<file path="config.mk">
export PLATFORM = asap7
export DESIGN_NAME = sync_fifo
export DESIGN_NICKNAME = d
export VERILOG_FILES = /design/src/rtl/sync_fifo.sv
export SDC_FILE = /design/constraint.sdc
export NUM_CORES = 1
export LEC_CHECK = 0
export BUFFER_PORTS_ARGS = -buffer_cell BUFx4_ASAP7_75t_R
export CORE_ASPECT_RATIO = 1.4
export CORE_MARGIN = 1
export CORE_UTILIZATION = 35
export CORNER = BC
export DETAILED_ROUTE_END_ITERATION = 6
export PLACE_DENSITY = 0.56
export SLEW_MARGIN = 15
export SYNTH_ARGS = -nofsm -noshare
export SYNTH_HDL_FRONTEND = slang
export SYNTH_SLANG_ARGS = --single-unit
</file>
<file path="constraint.sdc">
# times in ps, capacitances in fF
create_clock -name clock -period 700 [get_ports clock]
set_input_delay 105 -clock clock [delete_from_list [all_inputs] [get_ports clock]]
set_output_delay 105 -clock clock [all_outputs]
set_load 1 [all_outputs]
</file>
<file path="src/rtl/sync_fifo.sv">
// Single-clock FIFO with registered read data and full/empty flags.
// Overflow writes and underflow reads are dropped without side effects.
module sync_fifo #(
    parameter int unsigned DATA_SIZE = 8,
    parameter int unsigned FIFO_SIZE = 16
) (
    input  logic                 clock,
    input  logic                 reset,
    input  logic                 data_inen,
    input  logic                 data_outen,
    input  logic [DATA_SIZE-1:0] data_in,
    output logic [DATA_SIZE-1:0] data_out,
    output logic                 fifo_empty,
    output logic                 fifo_full
);

    localparam int unsigned PtrW = $clog2(FIFO_SIZE);
    localparam int unsigned CntW = PtrW + 1;

    logic [DATA_SIZE-1:0] mem_q [FIFO_SIZE];
    logic [PtrW-1:0]      wr_ptr_q, wr_ptr_d;
    logic [PtrW-1:0]      rd_ptr_q, rd_ptr_d;
    logic [CntW-1:0]      count_q, count_d;
    logic [DATA_SIZE-1:0] data_out_q, data_out_d;
    logic                 wr_acc, rd_acc;

    assign fifo_empty = (count_q == '0);
    assign fifo_full  = (count_q == CntW'(FIFO_SIZE));
    assign data_out   = data_out_q;

    // Full gates the write even when a read frees a slot on the same edge.
    assign wr_acc = data_inen & ~fifo_full;
    assign rd_acc = data_outen & ~fifo_empty;

    always_comb begin
        wr_ptr_d   = wr_ptr_q;
        rd_ptr_d   = rd_ptr_q;
        count_d    = count_q;
        data_out_d = data_out_q;
        if (wr_acc) begin
            wr_ptr_d = wr_ptr_q + PtrW'(1);
        end
        if (rd_acc) begin
            rd_ptr_d   = rd_ptr_q + PtrW'(1);
            data_out_d = mem_q[rd_ptr_q];
        end
        unique case ({wr_acc, rd_acc})
            2'b10:   count_d = count_q + CntW'(1);
            2'b01:   count_d = count_q - CntW'(1);
            default: count_d = count_q;
        endcase
    end

    always_ff @(posedge clock or posedge reset) begin
        if (reset) begin
            wr_ptr_q   <= '0;
            rd_ptr_q   <= '0;
            count_q    <= '0;
            data_out_q <= '0;
        end else begin
            wr_ptr_q   <= wr_ptr_d;
            rd_ptr_q   <= rd_ptr_d;
            count_q    <= count_d;
            data_out_q <= data_out_d;
        end
    end

    // Storage is not reset; only written words are ever read.
    always_ff @(posedge clock) begin
        if (wr_acc) begin
            mem_q[wr_ptr_q] <= data_in;
        end
    end

endmodule

</file>
Yosys cells after proc, flatten, opt, wreduce, memory -nomap -nowiden
Memory sizes are Yosys's and may differ from the RTL's. A register that Yosys moved wholly into a read port is not among the register bits.
Index checks and enable logic that the tools add are counted.

cells by class
  add/sub/neg operators = 4
  equal/unequal tests = 3
  muxes and demuxes = 3
  bitwise gates (word level) = 4
  reduce and logical (&&, ||, !) cells = 2

operators by type and width
  cell                                                                 number
  5-bit one-hot mux with 2 select lines                                1
  4-bit by 1-bit adder with 4-bit output (second input constant)       2
  5-bit by 1-bit adder with 5-bit output (second input constant)       1
  5-bit == test (second input constant)                                1
  5-bit zero test                                                      1
  5-bit by 1-bit subtractor with 5-bit output (second input constant)  1
  1-bit bitwise AND                                                    2
  2-bit by 1-bit == test with 1-bit output (second input constant)     1
  2-bit == test (second input constant)                                1
  1-bit two-way mux                                                    2
  1-bit inverter                                                       2
  2-bit nonzero test                                                   1

word-level totals
  register bits = 13
  bits in writable memories = 128
  output and inout port bits = 10
  memories = 1

memories
  name   words  width  read ports  clocked after memory_dff  write ports  RTL line  RTL
  mem_q  16     8      1           1                         1            20        logic [DATA_SIZE-1:0] mem_q [FIFO_SIZE];

Longest topological paths before layout
Gate-level depths: netlist of the first run.

  word-level depth = 5
  mapped depth = 12
  mapped depth without buffers = 11

Worst setup path before layout of the first run
OpenSTA, ideal clock, no wires.

  kind = input -> register
  start point = in data_outen
  end point = reg count_q[3]
  library setup time = 14.7 ps
  data arrival time = 296.7 ps
  slack = 388.6 ps
  cell stages on the path = 11
  cells stage by stage = INVx1 > AO21x1 > AO21x1 > INVx2 > FAx1 > INVx1 > FAx1 > OR4x2 > INVx1 > OR4x1 > XNOR2x2

between the ends
  longest elaborated chain between the ends = 3
  elaborated cells between the ends (all ways) = 5
  classes of those cells = eq/ne (2); mux (1); bitwise (1); reduce/logical (1)

RTL lines
  item                                                                         RTL line  RTL
  start, declared                                                              10        input logic data_outen,
  1-bit bitwise AND *                                                          33        assign rd_acc = data_outen & ~fifo_empty;
  2-bit by 1-bit == test with 1-bit output or 2-bit == test (tied branches)    47        unique case ({wr_acc, rd_acc})
  5-bit one-hot mux with 2 select lines or 2-bit nonzero test (tied branches)  n/a
  end signal, assigned                                                         63        count_q <= count_d;
  end, declared                                                                23        logic [CntW-1:0] count_q, count_d;

Every way passes the cells marked *; elsewhere a longest branch is shown, timed or not.
A chain may end at the register's enable or synchronous reset.

Worst setup path in the final report of the first run
  start point = reg count_q[3]
  end point = reg count_q[3]

between the ends
  longest elaborated chain between the ends = 5
  elaborated cells between the ends (all ways) = 12
  classes of those cells = add/sub (2); eq/ne (3); mux (1); bitwise (4); reduce/logical (2)

RTL lines
  item                                                                         RTL line
  5-bit == test or 5-bit zero test (tied branches)                             28, 27
  1-bit inverter, on equally long branches                                     32, 33
  1-bit bitwise AND, on equally long branches                                  32, 33
  2-bit by 1-bit == test with 1-bit output or 2-bit == test (tied branches)    47
  5-bit one-hot mux with 2 select lines or 2-bit nonzero test (tied branches)  n/a

Parallel ways exist; a longest one is shown, timed or not.

==> results.sh, run 1 <==
export IMPL_yosys_cell_types_count=34
export IMPL_fin_nets=787
export IMPL_parity_gate_share_of_the_synthesized_area_counting_xor_and_xnor_cells_pct=1.225
export IMPL_floorplan_core_area_um2=295.2
export IMPL_fp_dieW_um=16.62
export IMPL_synth_top_area_share_pct=35.64
export IMPL_die_area_um2=373.4
export IMPL_clock_skew_ps=5.724
export IMPL_preCtsSetupSlack_ps=336.4
export IMPL_fin_hold_ws_ps=34.57
export IMPL_synth_yosys_warnings=1
export IMPL_finalWeightedCongestion=0.5345
export IMPL_cts_repair_timing_setup_buffer_count=0
export IMPL_finalWirelength_um=2043
export IMPL_critPathKind="flop to flop"
export IMPL_max_cap_violations=0
export IMPL_rows=75
export IMPL_postSynthRegisterBits=149
export IMPL_timing_max_transition_violations_final=0
export IMPL_post_route_drc_count=0
export IMPL_layout_filler_cell_count=1441
export IMPL_setup_tns_final_ps=0
export IMPL_hold_depth=1
export IMPL_ioPinCount=22
export IMPL_critical_path_arrival_ps=390
export IMPL_numCtsBuffers=17
export IMPL_combinational_family_with_the_most_area_after_synthesis="simple AND/OR/NAND/NOR gates"
export IMPL_cts_root_buffer_type="BUFx4_ASAP7_75t_R"
export IMPL_setup_repair_after_global_routing_missed_its_margin="false"
export IMPL_die_y_um=22.47
export IMPL_r2r_start="count_q[3]"
export IMPL_start_util_pct=35.47
export IMPL_netlist_top_cells_area="DFFHQNx1_ASAP7_75t_R, NOR2x1_ASAP7_75t_R, AO21x1_ASAP7_75t_R"
export IMPL_end_kind="flop"
export IMPL_finalSetupViolations=0
export IMPL_status="completed"
export IMPL_dpl_hpwl_um=1339
export IMPL_syn_cell_area_um2=104.7
export IMPL_crit_required_ps=751
export IMPL_drt_initial_drc_count=119
export IMPL_reg2regPathDepth=11
export IMPL_diodes=0
export IMPL_via_to_cell_ratio=6.734
export IMPL_register_to_register_setup_slack_ps=361
export IMPL_crit_path_top_delay_cell="DFFASRHQNx1_ASAP7_75t_R"
export IMPL_max_freq_ghz=2.946
export IMPL_pin_count_of_the_biggest_net_entering_global_routing=59
export IMPL_global_route_wire_length_before_repair_um=3128
export IMPL_port_buffers=21
export IMPL_grt_pass1_vias=5735
export IMPL_yosys_area_top_type="DFFHQNx1_ASAP7_75t_R"
export IMPL_cts_resized_gates=0
export IMPL_utilization_pct=37.50
export IMPL_holdCritPathClass="flop to flop"
export IMPL_hold_start="mem_q[10][1]"
export IMPL_path_clk_slew_ps=12
export IMPL_synth_simple_gate_area_share_pct=23.15
export IMPL_ir_drop_mv=3.074
export IMPL_clock_path_buffers=2
export IMPL_worst_setup_margin_ps=360.5
export IMPL_slew_limit_headroom_pct=41.30
export IMPL_yosys_area_share_adder_pct=0.3898
export IMPL_ant_nets=0
export IMPL_min_period_over_period_pct=48.50
export IMPL_timing_hold_worst_endpoint="mem_q[10][1]"
export IMPL_wire_per_inst_um=2.183
export IMPL_first_pass_iters=4
export IMPL_grt_remaining_overflow=0
export IMPL_vias=6303
export IMPL_syn_inst=777
export IMPL_tritoncts_clock_tree="built"
export IMPL_synth_compound_area_share_pct=22.34
export IMPL_clkLatencyLatePin_ps=64
export IMPL_crit_path_start_kind="flop"
export IMPL_area_growth_syn_to_layout_pct=5.708
export IMPL_post_route_min_period_ps=339.5
export IMPL_postSynthAreaPerCell_um2=0.1348
export IMPL_worst_pin_slew_ps=187.9
export IMPL_power_leakage_nw=63.29
export IMPL_htree_levels=4
export IMPL_clock_sinks=149
export IMPL_groute_usage_overall_pct=6.813
export IMPL_power_density_cell_area_nw_per_um2=16910
export IMPL_post_cts_hold_buffer_count=0
export IMPL_seq_total_area_yosys_pct=43.24
export IMPL_crit_path_cell_trace="AND4x1, AO21x1, AO21x1, INVx2, FAx1, INVx1, FAx1, INVx1, AND4x2, OR4x1, XNOR2x2"
export IMPL_crit_fanout=13
export IMPL_final_layout_size_suffix_gt1_share_pct=23.92
export IMPL_critical_path_max_stage_delay_ps=52
export IMPL_report_final_hold_viol_count=0
export IMPL_reg2reg_to="count_q[3]"
## layout by cell type, fill, tap and decap left out, types with 8 or more instances in the layout
| cell type | count |
|---|---|
| OAI21x1_ASAP7_75t_R | 17 |
| NAND2x1_ASAP7_75t_R | 79 |
| XNOR2x2_ASAP7_75t_R | 8 |
| AO21x1_ASAP7_75t_R | 98 |
| AND3x1_ASAP7_75t_R | 14 |
| BUFx10_ASAP7_75t_R | 16 |
| OA211x2_ASAP7_75t_R | 50 |
| TIEHIx1_ASAP7_75t_R | 21 |
| NOR2x1_ASAP7_75t_R | 103 |
| INVx1_ASAP7_75t_R | 70 |
| DFFASRHQNx1_ASAP7_75t_R | 21 |
| AO221x1_ASAP7_75t_R | 8 |
| BUFx4_ASAP7_75t_R | 22 |
| AND2x2_ASAP7_75t_R | 22 |
| AO21x2_ASAP7_75t_R | 19 |
| OA21x2_ASAP7_75t_R | 18 |
| OR4x1_ASAP7_75t_R | 10 |
| DFFHQNx1_ASAP7_75t_R | 128 |
| AOI22x1_ASAP7_75t_R | 9 |
| AND5x2_ASAP7_75t_R | 8 |
## worst max-delay path by stage
stage                          start         end  cells past startpoint
after floorplan           data_outen  count_q[3]                     11
after global placement    data_outen  count_q[3]                     12
after detailed placement  data_outen  count_q[3]                     12
after CTS                 count_q[3]  count_q[3]                     11
after global routing      count_q[3]  count_q[3]                     11
final                     count_q[3]  count_q[3]                     11
## stage by stage
step / cells / power [mW] / instance area [um^2]
3_5_place_dp: 904 / 1.562 / 105.4
6_report: 936 / 1.872 / 110.7
5_1_grt: 936 / 1.936 / 110.7
2_1_floorplan: 797 / 1.492 / 105.6
4_1_cts: 936 / 1.881 / 110.7
3_3_place_gp: 904 / 1.561 / 105.4
## layer usage
metal / GRT usage [%] / vias to the layer above / routed length, um
M7: 0 / - / 0
M6: 0 / 0 / 0
M5: 1.925 / 0 / 39
M4: 1.873 / 32 / 103
M3: 13.98 / 185 / 1029
M2: 15.34 / 3528 / 870
M1: - / 2558 / -
## power breakdown
| part | switching, mW | leakage, nW | total, mW | internal, mW |
|---|---|---|---|---|
| registers | 0.161 | 21.9 | 0.798 | 0.637 |
| logic | 0.339 | 36.6 | 0.754 | 0.415 |
| clock network | 0.127 | 4.83 | 0.321 | 0.194 |
## layout make-up
type,instances,area [um^2],area share [%]
Clock buffer,27,4.913,4.438
Clock inverter,5,0.4082,0.3688
Inverter,73,3.237,2.924
Multi-Input combinational cell,489,49.34,44.57
Sequential cell,149,45.29,40.91
Tap cell,150,4.374,3.951
Tie cell,21,0.9185,0.8297
Timing Repair Buffer,22,2.231,2.015
## worst max-delay path, delay by kind of cell, from the launching register on
family,cells,cell delay (ps)
adder cells (fa/ha/maj),2,51
AND/OR/NAND/NOR,3,89
buffers and inverters,3,39
flip-flops,1,52
AO/OA/AOI/OAI,2,72
XOR/XNOR,1,21
## cells by family after synthesis
kind of cell             count (synthesis)
AO/OA/AOI/OAI                          225
XOR/XNOR                                 8
adder cells (fa/ha/maj)                  2
buffers and inverters                  138
flip-flops                             149
other                                    1
AND/OR/NAND/NOR                        254
## flip-flops by register name, indices dropped and copies added (netlist names)
name      flops
wr_ptr_q      4
count_q       5
rd_ptr_q      4
mem_q       128
data_out      8
## cells in the mapped netlist, drive strengths merged
cell	number
OA211	50
AOI21	5
AND2	22
DFFHQN	128
INV	73
OA21	18
TIEHI	1
NAND2	79
BUF	65
AO221	8
AND3	14
AOI211	1
OR4	11
FA	2
AND4	7
OAI21	17
AOI22	9
AND5	8
AO21	117
OR3	7
DFFASRHQN	21
XNOR2	8
NOR2	103
OR5	2
OR2	1
No activity file was read; power rests on OpenSTA's default activity.
==> run 2: changes to the inputs <==
clock period = 350 ps   (was 700 ps; I/O delays follow)
==> results.sh, run 2 (synthesized netlist as in run 1, its figures left out) <==
export IMPL_crit_fanout=10
export IMPL_power_density_cell_area_nw_per_um2=33770
export IMPL_status="completed"
export IMPL_pin_count_of_the_biggest_net_entering_global_routing=82
export IMPL_reg2regPathDepth=11
export IMPL_register_to_register_setup_slack_ps=44
export IMPL_critPathKind="flop to flop"
export IMPL_clock_path_buffers=2
export IMPL_min_period_over_period_pct=87.52
export IMPL_slew_limit_headroom_pct=55.26
export IMPL_clock_skew_ps=4.242
export IMPL_diodes=0
export IMPL_die_y_um=22.47
export IMPL_reg2reg_to="count_q[3]"
export IMPL_clock_sinks=149
export IMPL_timing_hold_worst_endpoint="mem_q[10][2]"
export IMPL_fin_nets=791
export IMPL_r2r_start="count_q[3]"
export IMPL_max_freq_ghz=3.265
export IMPL_hold_start="data_in[2]"
export IMPL_largest_register_ffs=128
export IMPL_fp_dieW_um=16.62
export IMPL_grt_pass1_vias=5803
export IMPL_final_layout_size_suffix_gt1_share_pct=24.30
export IMPL_critical_path_arrival_ps=356
export IMPL_post_route_min_period_ps=306.3
export IMPL_setup_tns_final_ps=0
export IMPL_cts_repair_timing_setup_buffer_count=0
export IMPL_groute_usage_overall_pct=6.996
export IMPL_rows=75
export IMPL_path_clk_slew_ps=11
export IMPL_floorplan_core_area_um2=295.2
export IMPL_ir_drop_mv=6.753
export IMPL_setup_repair_after_global_routing_missed_its_margin="false"
export IMPL_finalWirelength_um=2094
export IMPL_area_growth_syn_to_layout_pct=6.195
export IMPL_tritoncts_clock_tree="built"
export IMPL_layout_cells_most_common_list="DFFHQNx1_ASAP7_75t_R, NOR2x1_ASAP7_75t_R, AO21x1_ASAP7_75t_R"
export IMPL_cts_resized_gates=0
export IMPL_utilization_pct=37.67
export IMPL_ioPinCount=22
export IMPL_crit_required_ps=400
export IMPL_numCtsBuffers=17
export IMPL_dpl_hpwl_um=1363
export IMPL_finalSetupViolations=0
export IMPL_cts_root_buffer_type="BUFx4_ASAP7_75t_R"
export IMPL_report_final_hold_viol_count=0
export IMPL_die_area_um2=373.4
export IMPL_hold_depth=3
export IMPL_timing_max_transition_violations_final=0
export IMPL_first_pass_iters=4
export IMPL_grt_remaining_overflow=0
export IMPL_power_leakage_nw=63.72
export IMPL_global_route_wire_length_before_repair_um=3206
export IMPL_start_util_pct=35.47
export IMPL_end_kind="flop"
export IMPL_htree_levels=4
export IMPL_drt_initial_drc_count=96
export IMPL_final_common_cell="DFFHQNx1_ASAP7_75t_R"
export IMPL_wire_per_inst_um=2.228
export IMPL_crit_path_start_kind="flop"
export IMPL_ant_nets=0
export IMPL_max_cap_violations=0
export IMPL_via_to_cell_ratio=6.863
export IMPL_holdCritPathClass="input port to flop"
export IMPL_port_buffers=21
export IMPL_clkLatencyLatePin_ps=63
export IMPL_vias=6451
export IMPL_post_cts_hold_buffer_count=0
export IMPL_worst_pin_slew_ps=143.2
export IMPL_finalWeightedCongestion=0.5320
export IMPL_largest_register="mem_q"
export IMPL_post_route_drc_count=0
run 2: cell count changes in the layout (fill, tap and decap cells not counted):
| cell | change |
|---|---|
| BUFx3_ASAP7_75t_R | +2 |
| BUFx8_ASAP7_75t_R | -4 |
| BUFx6f_ASAP7_75t_R | +2 |
| BUFx4f_ASAP7_75t_R | +3 |
| INVx3_ASAP7_75t_R | -2 |
| INVx4_ASAP7_75t_R | -1 |
| BUFx24_ASAP7_75t_R | +1 |
| INVx5_ASAP7_75t_R | -1 |
| BUFx2_ASAP7_75t_R | +4 |
run 2: metal layers:
metal	track usage (%)	vias to the layer above	routed length (um)
M7	0	-	0
M3	15.08	189	1106
M4	2.071	28	99
M6	0	0	0
M2	15.06	3668	854
M5	1.635	0	34
M1	-	2566	-
run 2: worst max path at each step:
| stage | from | end | slack, ps | depth (start not counted) |
|---|---|---|---|---|
| floorplan | count_q[3] | count_q[3] | 64 | 12 |
| global placement | count_q[3] | count_q[3] | 49 | 11 |
| detailed placement | count_q[3] | count_q[3] | 48 | 11 |
| CTS | count_q[0] | count_q[3] | 46 | 11 |
| global route | count_q[3] | count_q[3] | 37 | 11 |
| finish | count_q[3] | count_q[3] | 44 | 11 |
run 2: through the flow:
step,setup WS (ps),area (um^2),power (mW),hold slack [ps],std cells
6_report,43.70,111.2,3.756,20.19,940
5_1_grt,36.57,111.2,3.887,18.33,940
4_1_cts,46.24,111.2,3.772,18.20,940
3_5_place_dp,47.69,105.9,3.130,34.41,908
3_3_place_gp,49.27,105.9,3.125,34.12,908
2_1_floorplan,63.99,105.6,2.984,33.08,797
run 2: worst max-delay path: stages (launching register included):
cell and delay [ps]:
DFFASRHQNx1_ASAP7_75t_R 51, AND4x1_ASAP7_75t_R 47, AO21x1_ASAP7_75t_R 22, AO21x1_ASAP7_75t_R 18
INVx2_ASAP7_75t_R 14, FAx1_ASAP7_75t_R 22, INVx1_ASAP7_75t_R 15, FAx1_ASAP7_75t_R 29
INVx1_ASAP7_75t_R 10, AND4x2_ASAP7_75t_R 15, OR4x1_ASAP7_75t_R 26, XNOR2x2_ASAP7_75t_R 21
run 2: final cells by class:
class / count / area [um^2]
fillers: 1441 / 184.0
tie cells: 21 / 0.9185
clock buffers: 31 / 5.293
well taps: 150 / 4.374
inverters: 73 / 3.237
flip-flops and latches: 149 / 45.29
clock inverters: 1 / 0.07290
repair buffers: 26 / 2.697
multi-input cells: 489 / 49.34
run 2: where the power goes:
part           internal [mW]  switching (mW)
registers               1.27           0.288
logic                  0.830           0.716
clock network          0.403           0.245
total                   2.51            1.25
==> run 3: changes to the inputs <==
PLACE_DENSITY = unset   (was 0.56)
TNS_END_PERCENT = 100   (was unset)
==> results.sh, run 3 (synthesized netlist as in run 1, its figures left out) <==
export IMPL_status="completed"
export IMPL_global_route_wire_length_before_repair_um=3077
export IMPL_end_kind="flop"
export IMPL_min_period_over_period_pct=82.35
export IMPL_largest_register_ffs=128
export IMPL_cp_endpoint="count_q[3]"
export IMPL_reg2regPathDepth=11
export IMPL_clock_path_buffers=2
export IMPL_fp_dieW_um=16.62
export IMPL_crit_path_cell_trace="INVx1, OR4x1, AO21x1, INVx2, FAx1, INVx1, FAx1, OR4x2, INVx1, OR4x1, XNOR2x2"
export IMPL_setup_tns_final_ps=0
export IMPL_grt_pass1_vias=5672
export IMPL_ant_nets=0
export IMPL_die_y_um=22.47
export IMPL_cts_repair_timing_setup_buffer_count=0
export IMPL_max_freq_ghz=3.470
export IMPL_vias=6382
export IMPL_numCtsBuffers=17
export IMPL_post_layout_total_power_mw=3.804
export IMPL_post_route_min_period_ps=288.2
export IMPL_cts_root_buffer_type="BUFx4_ASAP7_75t_R"
export IMPL_area_of_combinational_cells_with_multiple_inputs_um2=49.34
export IMPL_largest_register="mem_q"
export IMPL_final_layout_size_suffix_gt1_share_pct=24.59
export IMPL_finalWeightedCongestion=0.5249
export IMPL_timing_critical_path_from="count_q[2]"
export IMPL_rows=75
export IMPL_port_buffers=21
export IMPL_crit_fanout=4
export IMPL_critical_path_max_stage_delay_ps=48
export IMPL_setup_repair_after_global_routing_missed_its_margin="false"
export IMPL_crit_path_start_kind="flop"
export IMPL_timing_max_transition_violations_final=0
export IMPL_ir_drop_mv=6.350
export IMPL_drt_initial_drc_count=118
export IMPL_crit_cells=11
export IMPL_slew_limit_headroom_pct=55.51
export IMPL_first_pass_iters=3
export IMPL_clock_sinks=149
export IMPL_tritoncts_clock_tree="built"
export IMPL_power_density_cell_area_nw_per_um2=33990
export IMPL_reg2reg_to="count_q[3]"
export IMPL_preCtsSetupSlack_ps=62.49
export IMPL_post_cts_hold_buffer_count=0
export IMPL_finalWirelength_um=1998
export IMPL_area_growth_syn_to_layout_pct=6.849
export IMPL_r2r_start="count_q[2]"
export IMPL_worst_path_most_repeated_cell="INVx1_ASAP7_75t_R"
export IMPL_wire_per_inst_um=2.119
export IMPL_critPathKind="flop to flop"
export IMPL_finalSetupViolations=0
export IMPL_start_util_pct=35.47
export IMPL_path_clk_slew_ps=12
export IMPL_holdCritPathClass="input port to flop"
export IMPL_critical_path_arrival_ps=339
export IMPL_worst_pin_slew_ps=142.4
export IMPL_diodes=0
export IMPL_floorplan_core_area_um2=295.2
export IMPL_layout_cells_most_common_list="DFFHQNx1_ASAP7_75t_R, NOR2x1_ASAP7_75t_R, AO21x1_ASAP7_75t_R"
export IMPL_register_to_register_setup_slack_ps=62
export IMPL_cts_resized_gates=0
export IMPL_die_area_um2=373.4
export IMPL_layout_filler_cell_count=1405
export IMPL_grt_remaining_overflow=0
export IMPL_final_common_cell="DFFHQNx1_ASAP7_75t_R"
export IMPL_clkLatencyLatePin_ps=63
export IMPL_report_final_hold_viol_count=0
export IMPL_groute_usage_overall_pct=6.699
export IMPL_hold_depth=2
export IMPL_critical_path_top_delay_family="simple AND/OR/NAND/NOR gates"
export IMPL_cp_num_buf_inv=4
export IMPL_pin_count_of_the_biggest_net_entering_global_routing=82
export IMPL_ioPinCount=22
export IMPL_clock_skew_ps=3.540
export IMPL_max_cap_violations=0
export IMPL_htree_levels=4
export IMPL_fin_nets=794
export IMPL_crit_required_ps=400
export IMPL_crit_path_top_delay_cell="DFFASRHQNx1_ASAP7_75t_R"
export IMPL_dpl_hpwl_um=1313
export IMPL_via_to_cell_ratio=6.768
export IMPL_post_route_drc_count=0
export IMPL_final_seq_area_um2=45.29
export IMPL_worst_setup_margin_ps=61.79
export IMPL_power_leakage_nw=64.44
## run 3: changes by cell type in the layout (fill, tap and decap cells not counted), sizes merged
cell and change:
INV +2, BUF +1
## run 3: layout make-up
cell class / instances / area share, %
inverters: 73 / 2.893
clock inverters: 3 / 0.1954
clock buffers: 29 / 5.029
tie cells: 21 / 0.8209
well taps: 150 / 3.909
repair buffers: 29 / 2.593
flip-flops and latches: 149 / 40.47
multi-input cells: 489 / 44.09
## run 3: power breakdown
group          switching, mW  leakage, nW  internal, mW  total, mW
Clock                  0.254         5.43         0.445      0.699
Sequential             0.277         21.9          1.27       1.55
Combinational          0.721         37.1         0.834       1.55
Total                   1.25         64.4          2.55       3.80
## run 3: worst min-delay path by stage
stage                            start            to  slack, ps
after floorplan           mem_q[14][1]  mem_q[14][1]         33
after global placement    mem_q[10][2]  mem_q[10][2]         34
after detailed placement  mem_q[10][1]  mem_q[10][1]         34
after CTS                   data_in[1]  mem_q[11][1]         18
after global routing        data_in[3]   mem_q[7][3]         16
final                       data_in[3]   mem_q[0][3]         21
## run 3: through the flow
step | utilization [%] | cells | instance area [um^2] | hold WS [ps]
5_1_grt | 37.90 | 943 | 111.9 | 16.08
3_5_place_dp | 35.92 | 911 | 106.1 | 34.32
4_1_cts | 37.90 | 943 | 111.9 | 18.11
6_report | 37.90 | 943 | 111.9 | 20.75
2_1_floorplan | - | 797 | 105.6 | 33.08
3_3_place_gp | 35.92 | 911 | 106.1 | 33.99
## run 3: routing by layer
| metal | track usage [%] | wire length (um) | part of all wire [%] |
|---|---|---|---|
| M7 | 0 | 0 | 0 |
| M6 | 0 | 0 | 0 |
| M5 | 2.054 | 38 | 1.9 |
| M4 | 1.863 | 104 | 5.2 |
| M3 | 13.93 | 1038 | 52 |
| M2 | 14.71 | 816 | 41 |
